$ cat config.mk
export PLATFORM = asap7
export DESIGN_NAME = median3_stream_ctrl
export DESIGN_NICKNAME = d
export VERILOG_FILES = /design/src/rtl/median3_stream_ctrl.sv
export SDC_FILE = /design/constraint.sdc
export NUM_CORES = 1
export LEC_CHECK = 0
export BUFFER_PORTS_ARGS = -buffer_cell BUFx3_ASAP7_75t_R
export CAP_MARGIN = 20
export CORE_ASPECT_RATIO = 0.75
export CORE_UTILIZATION = 52
export CORNER = WC
export CTS_BUF_LIST = BUFx4_ASAP7_75t_R BUFx8_ASAP7_75t_R
export CTS_CLUSTER_DIAMETER = 40
export DETAILED_ROUTE_END_ITERATION = 10
export GPL_TIMING_DRIVEN = 1
export PLACE_DENSITY_LB_ADDON = 0.3
export SLEW_MARGIN = 15
export SYNTH_ARGS = -nofsm -noshare
export SYNTH_HDL_FRONTEND = slang
export SYNTH_HIERARCHICAL = 1
export SYNTH_MINIMUM_KEEP_SIZE = 0
export SYNTH_SLANG_ARGS = --single-unit
$ cat constraint.sdc
# times in ps, capacitances in fF
create_clock -name clk -period 1570 [get_ports clk]
set_input_delay 78.5 -clock clk [delete_from_list [all_inputs] [get_ports clk]]
set_output_delay 78.5 -clock clk [all_outputs]
set_load 5 [all_outputs]
$ cat src/rtl/median3_stream_ctrl.sv
// 3-tap streaming median filter.
// Samples arrive over a valid/ready handshake, slide through a short tap
// history, and each full window is sorted into min/mid/max by a small
// comparator. The result sits in a single-entry output register with
// valid/ready back-pressure towards downstream logic.

// Three-input unsigned sorter: produces the smallest, middle and largest value.
module comp #(
    parameter int WIDTH = 7
) (
    input  logic [WIDTH-1:0] i_a,
    input  logic [WIDTH-1:0] i_b,
    input  logic [WIDTH-1:0] i_c,
    output logic [WIDTH-1:0] o_min,
    output logic [WIDTH-1:0] o_mid,
    output logic [WIDTH-1:0] o_max
);

    logic [WIDTH-1:0] w_loAb;
    logic [WIDTH-1:0] w_hiAb;

    // Order the first pair, then place the third value relative to that pair.
    // The middle value is the third input clamped into [lo, hi] of the pair.
    assign w_loAb = (i_a < i_b) ? i_a : i_b;
    assign w_hiAb = (i_a < i_b) ? i_b : i_a;
    assign o_min  = (i_c < w_loAb) ? i_c : w_loAb;
    assign o_max  = (i_c > w_hiAb) ? i_c : w_hiAb;
    assign o_mid  = (i_c < w_loAb) ? w_loAb : ((i_c > w_hiAb) ? w_hiAb : i_c);

endmodule

// Streaming controller: window fill tracking, handshakes and output stage.
module median3_stream_ctrl #(
    parameter int WIDTH     = 7,
    parameter int EDGE_MODE = 0,
    parameter int CNT_W     = 16
) (
    input  logic             clk,
    input  logic             rst,
    input  logic             in_valid,
    output logic             in_ready,
    input  logic [WIDTH-1:0] in_data,
    input  logic             flush,
    output logic             out_valid,
    input  logic             out_ready,
    output logic [WIDTH-1:0] out_min,
    output logic [WIDTH-1:0] out_mid,
    output logic [WIDTH-1:0] out_max,
    output logic [1:0]       fill_cnt,
    output logic [CNT_W-1:0] out_cnt
);

    typedef enum logic [1:0] {
        EMPTY = 2'd0,
        FILL1 = 2'd1,
        FILL2 = 2'd2,
        RUN   = 2'd3
    } state_t;

    state_t           r_state;
    // Only the two newest history taps are stored: the sorter always sees the
    // post-shift window {tap1, tap2, in_data}, so the oldest tap would be
    // shifted out in the same edge it could have been used.
    logic [WIDTH-1:0] r_tap1;
    logic [WIDTH-1:0] r_tap2;
    logic             r_outValid;
    logic [WIDTH-1:0] r_outMin;
    logic [WIDTH-1:0] r_outMid;
    logic [WIDTH-1:0] r_outMax;
    logic [1:0]       r_fillCnt;
    logic [CNT_W-1:0] r_outCnt;

    logic             w_inReady;
    logic             w_accept;
    logic             w_edgeFirst;
    logic             w_load;
    logic [WIDTH-1:0] w_compA;
    logic [WIDTH-1:0] w_compB;
    logic [WIDTH-1:0] w_min;
    logic [WIDTH-1:0] w_mid;
    logic [WIDTH-1:0] w_max;

    // A sample is taken only when the output slot is free or retiring this
    // cycle; a flush blocks acceptance so no sample vanishes into a cleared window.
    assign w_inReady   = !flush && (!r_outValid || out_ready);
    assign w_accept    = in_valid && w_inReady;
    // In edge-replication mode the very first sample stands in for all taps.
    assign w_edgeFirst = (EDGE_MODE != 0) && (r_state == EMPTY);
    assign w_load      = w_accept && ((r_state == FILL2) || (r_state == RUN) || w_edgeFirst);
    assign w_compA     = w_edgeFirst ? in_data : r_tap1;
    assign w_compB     = w_edgeFirst ? in_data : r_tap2;

    comp #(
        .WIDTH(WIDTH)
    ) u_comp (
        .i_a  (w_compA),
        .i_b  (w_compB),
        .i_c  (in_data),
        .o_min(w_min),
        .o_mid(w_mid),
        .o_max(w_max)
    );

    // Window fill FSM, tap shifting and single-entry output register.
    always_ff @(posedge clk or posedge rst) begin
        if (rst) begin
            r_state    <= EMPTY;
            r_tap1     <= '0;
            r_tap2     <= '0;
            r_outValid <= 1'b0;
            r_outMin   <= '0;
            r_outMid   <= '0;
            r_outMax   <= '0;
            r_fillCnt  <= 2'd0;
            r_outCnt   <= '0;
        end else if (flush) begin
            r_state    <= EMPTY;
            r_fillCnt  <= 2'd0;
            r_outValid <= 1'b0;
            r_outCnt   <= '0;
        end else begin
            if (w_accept) begin
                if (w_edgeFirst) begin
                    r_tap1    <= in_data;
                    r_tap2    <= in_data;
                    r_state   <= RUN;
                    r_fillCnt <= 2'd3;
                end else begin
                    r_tap1 <= r_tap2;
                    r_tap2 <= in_data;
                    case (r_state)
                        EMPTY: begin
                            r_state   <= FILL1;
                            r_fillCnt <= 2'd1;
                        end
                        FILL1: begin
                            r_state   <= FILL2;
                            r_fillCnt <= 2'd2;
                        end
                        default: begin
                            r_state   <= RUN;
                            r_fillCnt <= 2'd3;
                        end
                    endcase
                end
            end
            if (w_load) begin
                r_outMin   <= w_min;
                r_outMid   <= w_mid;
                r_outMax   <= w_max;
                r_outValid <= 1'b1;
                r_outCnt   <= r_outCnt + CNT_W'(1);
            end else if (out_ready) begin
                r_outValid <= 1'b0;
            end
        end
    end

    assign in_ready  = w_inReady;
    assign out_valid = r_outValid;
    assign out_min   = r_outMin;
    assign out_mid   = r_outMid;
    assign out_max   = r_outMax;
    assign fill_cnt  = r_fillCnt;
    assign out_cnt   = r_outCnt;

endmodule
==> results of run 1 <==
-- report_power, final --
group	switching, mW	internal, mW
Combinational	0.0495	0.0413
Sequential	0.00239	0.0369
Clock	0.0101	0.00821
Total	0.0620	0.0864
-- metrics by stage --
stage | util | setup WS, ps | cell area [um^2] | hold WS, ps
4_1_cts | 0.612 | 716 | 66.2 | 6.34
5_1_grt | 0.618 | 689 | 66.9 | 6.31
3_5_place_dp | 0.603 | 719 | 65.3 | 103
2_1_floorplan | - | 804 | 60.5 | 91.9
3_3_place_gp | 0.603 | 738 | 65.3 | 102
6_report | 0.618 | 711 | 66.9 | 5.69
-- Yosys cell counts, drive strengths merged (3+ instances only) --
cell / number / area (um^2)
AND5: 10 / 1.17
AOI21: 6 / 0.700
AO221: 3 / 0.437
AO22: 5 / 0.685
NAND2: 29 / 2.54
AND3: 13 / 1.15
OAI21: 5 / 0.583
DFFASRHQN: 54 / 20.5
NOR3: 4 / 0.642
NOR2: 19 / 1.66
INV: 79 / 3.48
XNOR2: 7 / 1.15
AOI211: 3 / 0.525
OR5: 3 / 0.365
OA211: 12 / 1.40
OR2: 39 / 3.41
AOI22: 3 / 0.437
BUF: 22 / 2.04
OR4: 12 / 1.25
AND4: 6 / 0.627
AND2: 11 / 0.962
OR3: 18 / 1.57
AO21: 25 / 2.22
OA21: 58 / 5.92
-- final cells by class --
cell class,count,area (um^2)
flip-flops and latches,54,20.5
fillers,593,41.4
clock buffers,7,0.860
well taps,66,1.92
clock inverters,1,0.102
tie cells,54,2.36
inverters,79,3.50
repair buffers,60,5.51
multi-input cells,307,32.2
-- kinds of logic (layout without fill, tap and decap cells) --
family	after synthesis	count (layout)	share of synthesized area
AOI/OAI and AO/OA	131	131	0.256
xor gates and xnor gates	8	8	0.0225
adders and majority gates	2	2	0.00451
buffers and inverters	101	147	0.0949
DFF	54	54	0.352
other	1	54	0.000752
and+or+nand+nor	166	166	0.269
-- worst paths after layout --
check                          start  cells after the start           to  slack, ps
max reg2reg                r_tap2[6]                     13   out_max[0]        711
min reg2reg                r_tap2[2]                      2    r_tap1[2]         99
min in group clk               flush                      2  fill_cnt[1]         26
min                              rst                      2   out_mid[1]          6
max                        r_tap2[6]                     13   out_max[0]        711
max in group asynchronous        rst                      5    r_tap1[3]       1339
-- flip-flops by register name, indices dropped and copies added, names as in the netlist --
| name | count |
|---|---|
| r_tap1 | 7 |
| out_valid | 1 |
| out_max | 7 |
| out_min | 7 |
| r_tap2 | 7 |
| fill_cnt | 2 |
| out_mid | 7 |
| out_cnt | 16 |
-- routing by layer --
metal  up-vias  global-route usage  routed length [um]
M1        1716                   -                   -
M2        2438               0.244                 465
M3         361               0.170                 550
M4          50              0.0257                 157
M5           0              0.0200                  31
M6           0                   0                   0
M7           -                   0                   0
-- layout by cell type (no fill, tap or decap), types with 10 or more instances in the layout --
master and n:
AND3x1 12, TIEHIx1 54, OR4x1 10, BUFx3 52, INVx1 76, DFFASRHQNx1 54
OA21x2 58, AND5x1 10, NAND2x1 29, OR3x1 18, AND2x2 11, NOR2x1 19
OA211x2 12, AO21x1 23, OR2x2 39
==> flow_metrics.tcl, run 1 <==
set metrics [dict create \
    dieHeight_um 11.2 \
    final_cells 628 \
    dpl.hpwl_um 923 \
    crit_path_max_fanout 24 \
    via_count 4565 \
    viasPerCell 7.27 \
    area.growth.synth_to_final_pct 14.9 \
    cpPeakStageDelay_ps 105 \
    clockBufferDepth 2 \
    slowest_stage "DFFASRHQNx1" \
    yosys_most_used_dff "DFFASRHQNx1" \
    rows 33 \
    period_share 0.547 \
    dp_cells 616 \
    syn_inst 463 \
    firstDrtPassIters 4 \
    seq_area_frac_synth 0.352 \
    clk_pin_slew_ps 46 \
    grt_pass1_wl_um 1910 \
    fin_crit_ps 859 \
    drt_iter0_drc 75 \
    worst_pin_slew_ps 213 \
    numClockSinks 54 \
    die_width_um 14.2 \
    cpLargestDelayFamily "compound AO/OA/AOI/OAI gates" \
    max_freq_mhz 1160 \
    outcome "finished, final reports clean" \
    syn_area_um2 58.2 \
    diodes 0 \
    grt_max_degree 38 \
    power_mw 0.149 \
    path_cells "INVx1 > AO211x2 > AND3x2 > AO21x2 > AO21x1 > XNOR2x2 > OR4x1 > AO32x1 > BUFx2 > NAND3x1 > OA21x2 > OR2x2 > OA21x2" \
    cts_made_buffers 5 \
    cp_common_cell "OA21x2" \
    rsz0062_at_grt "no" \
    grt_pass1_vias 3947 \
    cts_tree "done" \
    crit_buf_inv 2 \
    hold_path_class "in2async" \
    synth-seq-cells 54 \
    yosysUniqueCellTypes 47 \
    cellPowerDensity_nw_per_um2 2230 \
    cts_setup_buffers 0 \
    num_io_pins 53 \
    grt.overflow.total 0 \
    nNetsFinal 573 \
    hold_buffers 0 \
    core-area_um2 108 \
    finalSetupViolCount 0 \
    wl_per_cell_um 1.92 \
    final_max_slew_viol_count 0 \
    fin_skew_ps 7.22 \
    crit_path_end_kind "flop" \
    drc 0 \
    drt.antenna.violating_nets 0 \
    crit_required_ps 1632 \
    cap_violations 0 \
    finalWirelength_um 1200 \
    postCtsResizedCells 0 \
    start_kind "flop" \
    grt_usage 0.0936 \
    worstSetupPathType "reg2reg" \
    relSlewSlack 0.334 \
    place_congestion 0.614 \
    ir_worst_vdd_uv 628 \
    layout-drive-gt1-share 0.384 \
    yosys_warnings 33 \
    async_reset_ff_frac 1.00 \
    worstSkewPairLatency_ps 88 \
    ctsRootBufferMaster "BUFx4" \
    io_buffers 52 \
    hold_viol 0 \
    crit_arrival_ps 921 \
    start_util 0.538 \
    htreeDepth 2 \
    static-leakage-power_nw 681 \
    fin_setup_tns_ps 0 \
    die-area_um2 159 \
    avgSynthCellArea_um2 0.126 \
]
Power figures use the tool's default switching activity.
==> run 2: changes to the inputs <==
- clock period: 1570 -> 780 ps (I/O delays scaled with it)
==> flow_metrics.tcl, run 2 (same netlist as run 1, synthesis figures left out) <==
set metrics [dict create \
    outcome "finished, final reports clean" \
    via_count 4593 \
    grt.overflow.total 0 \
    comb_power_share 0.618 \
    layout_common_cells "INVx1, OA21x2, DFFASRHQNx1, TIEHIx1, BUFx3" \
    period_share 0.972 \
    io_buffers 52 \
    cpLargestDelayFamily "compound AO/OA/AOI/OAI gates" \
    power_switching_share 0.412 \
    hold_path_class "in2reg" \
    diodes 0 \
    firstDrtPassIters 4 \
    cp_common_cell "OA21x2" \
    core-area_um2 108 \
    dpl.hpwl_um 920 \
    cts_tree "done" \
    static-leakage-power_nw 696 \
    dieHeight_um 11.2 \
    m3_usage 0.169 \
    final_core_util 0.630 \
    p_seq_frac 0.261 \
    place_congestion 0.600 \
    grt_pass1_vias 4066 \
    hold_viol 0 \
    num_io_pins 53 \
    relSlewSlack 0.365 \
    final_common_cell "INVx1" \
    m3WireLength_um 541 \
    start_util 0.538 \
    drt_iter0_drc 114 \
    max_freq_mhz 1320 \
    final_cells 648 \
    wl_m4_um 147 \
    htreeDepth 2 \
    fillerInstances 619 \
    drt.antenna.violating_nets 0 \
    internal-power_mw 0.178 \
    nNetsFinal 593 \
    largest_register_ffs 16 \
    layout-drive-gt1-share 0.412 \
    cap_violations 0 \
    switchingPower_mw 0.125 \
    path_cells "INVx2 > XNOR2x1 > OA211x2 > OAI21x1 > AO21x2 > AO21x1 > AO222x2 > OR4x1 > AO32x1 > BUFx6f > NAND3x1 > OA21x2 > OR2x2 > OA21x2" \
    rows 33 \
    finalWirelength_um 1190 \
    hold_slack_ps 9.37 \
    drc 0 \
    ctsRootBufferMaster "BUFx4" \
    crit_buf_inv 2 \
    fin_crit_ps 758 \
    crit_path_end_kind "flop" \
    wl_per_cell_um 1.84 \
    finalSetupViolCount 0 \
    grt.busiest_layer "M2" \
    m2_usage 0.236 \
    cpPeakStageDelay_ps 106 \
    wl_m2_um 474 \
    grt_max_degree 32 \
    cellPowerDensity_nw_per_um2 4460 \
    die_width_um 14.2 \
    grt_pass1_wl_um 1900 \
    slowest_stage "DFFASRHQNx1" \
    clk_pin_slew_ps 45 \
    crit_path_max_fanout 23 \
    viasPerCell 7.09 \
    cts_made_buffers 5 \
    crit_arrival_ps 818 \
    worstSetupPathType "reg2reg" \
    rsz0062_at_grt "no" \
    final_max_slew_viol_count 0 \
    clock_power_share 0.121 \
    worst_pin_slew_ps 203 \
    area.growth.synth_to_final_pct 17.2 \
    fin_skew_ps 6.64 \
    numClockSinks 54 \
    regArea_um2 20.5 \
    worstSkewPairLatency_ps 86 \
    crit_required_ps 840 \
    grt_use_m4 0.0282 \
    ir_worst_vdd_uv 1410 \
    clockBufferDepth 2 \
    dp_cells 633 \
    start_kind "flop" \
    die-area_um2 159 \
    multi_input_area_um2 32.2 \
    grt_usage 0.0921 \
]
==> run 2: cell count changes in the layout (fill, tap and decap cells not counted) <==
cell,previous run,this run
BUFx2,4,25
OR3x2,0,1
INVx1,76,73
INVx2,3,6
OR3x1,18,17
BUFx12,1,0
BUFx6f,3,2
BUFx3,52,53
==> run 2: power groups by stage <==
stage,Sequential [mW],Combinational [mW],Clock (mW)
2_1_floorplan,0.0805,0.156,0
3_3_place_gp,0.0808,0.186,0
3_5_place_dp,0.0812,0.187,0
4_1_cts,0.0794,0.187,0.0379
5_1_grt,0.0801,0.197,0.0397
6_report,0.0793,0.188,0.0369
==> run 2: repair_timing <==
action                                 4_1_cts  5_1_grt
setup endpoints to repair                    9       14
setup buffers                                0        2
resized for setup                            2        2
endpoints found under the hold margin       32        0
hold buffers                                 3        0
pin swaps                                    0        1
==> run 2: per-layer routing <==
layer	vias to the layer above	share of wire
M6	0	0
M2	2490	0.40
M5	0	0.023
M3	306	0.45
M4	39	0.12
M1	1758	-
M7	-	0
==> run 2: path summary, 6_finish.rpt <==
| check | start | end | slack [ps] | cells after the start |
|---|---|---|---|---|
| worst max-delay path | r_tap2[4] | out_max[0] | 22 | 14 |
| min in group asynchronous | rst | out_cnt[2] | 19 | 3 |
| worst min-delay path | flush | fill_cnt[1] | 9 | 3 |
| max in group asynchronous | rst | r_tap2[6] | 576 | 4 |
| worst min register to register | r_tap2[2] | r_tap1[2] | 103 | 2 |
| worst max register to register | r_tap2[4] | out_max[0] | 22 | 14 |
==> run 2: area by class of cell <==
class	instances	share of cell area
Clock buffer	7	0.0126
Clock inverter	1	0.00150
Inverter	79	0.0520
Multi-Input combinational cell	307	0.472
Sequential cell	54	0.300
Tap cell	66	0.0282
Tie cell	54	0.0346
Timing Repair Buffer	80	0.0990
==> run 2: tightest hold or removal path, cell delays in order <==
cell and delay, ps:
BUFx2 19, BUFx3 42, NOR2x1 25
==> run 2: stage by stage <==
stage / power (mW) / setup TNS [ps] / area [um^2] / setup slack, ps
global placement: 0.266 / -31.8 / 66.6 / -8.44
CTS: 0.305 / 0 / 67.8 / 9.45
finish: 0.304 / 0 / 68.2 / 21.7
floorplan: 0.236 / 0 / 60.5 / 13.8
detailed placement: 0.268 / -148 / 66.6 / -23.2
global route: 0.316 / 0 / 68.2 / 2.07
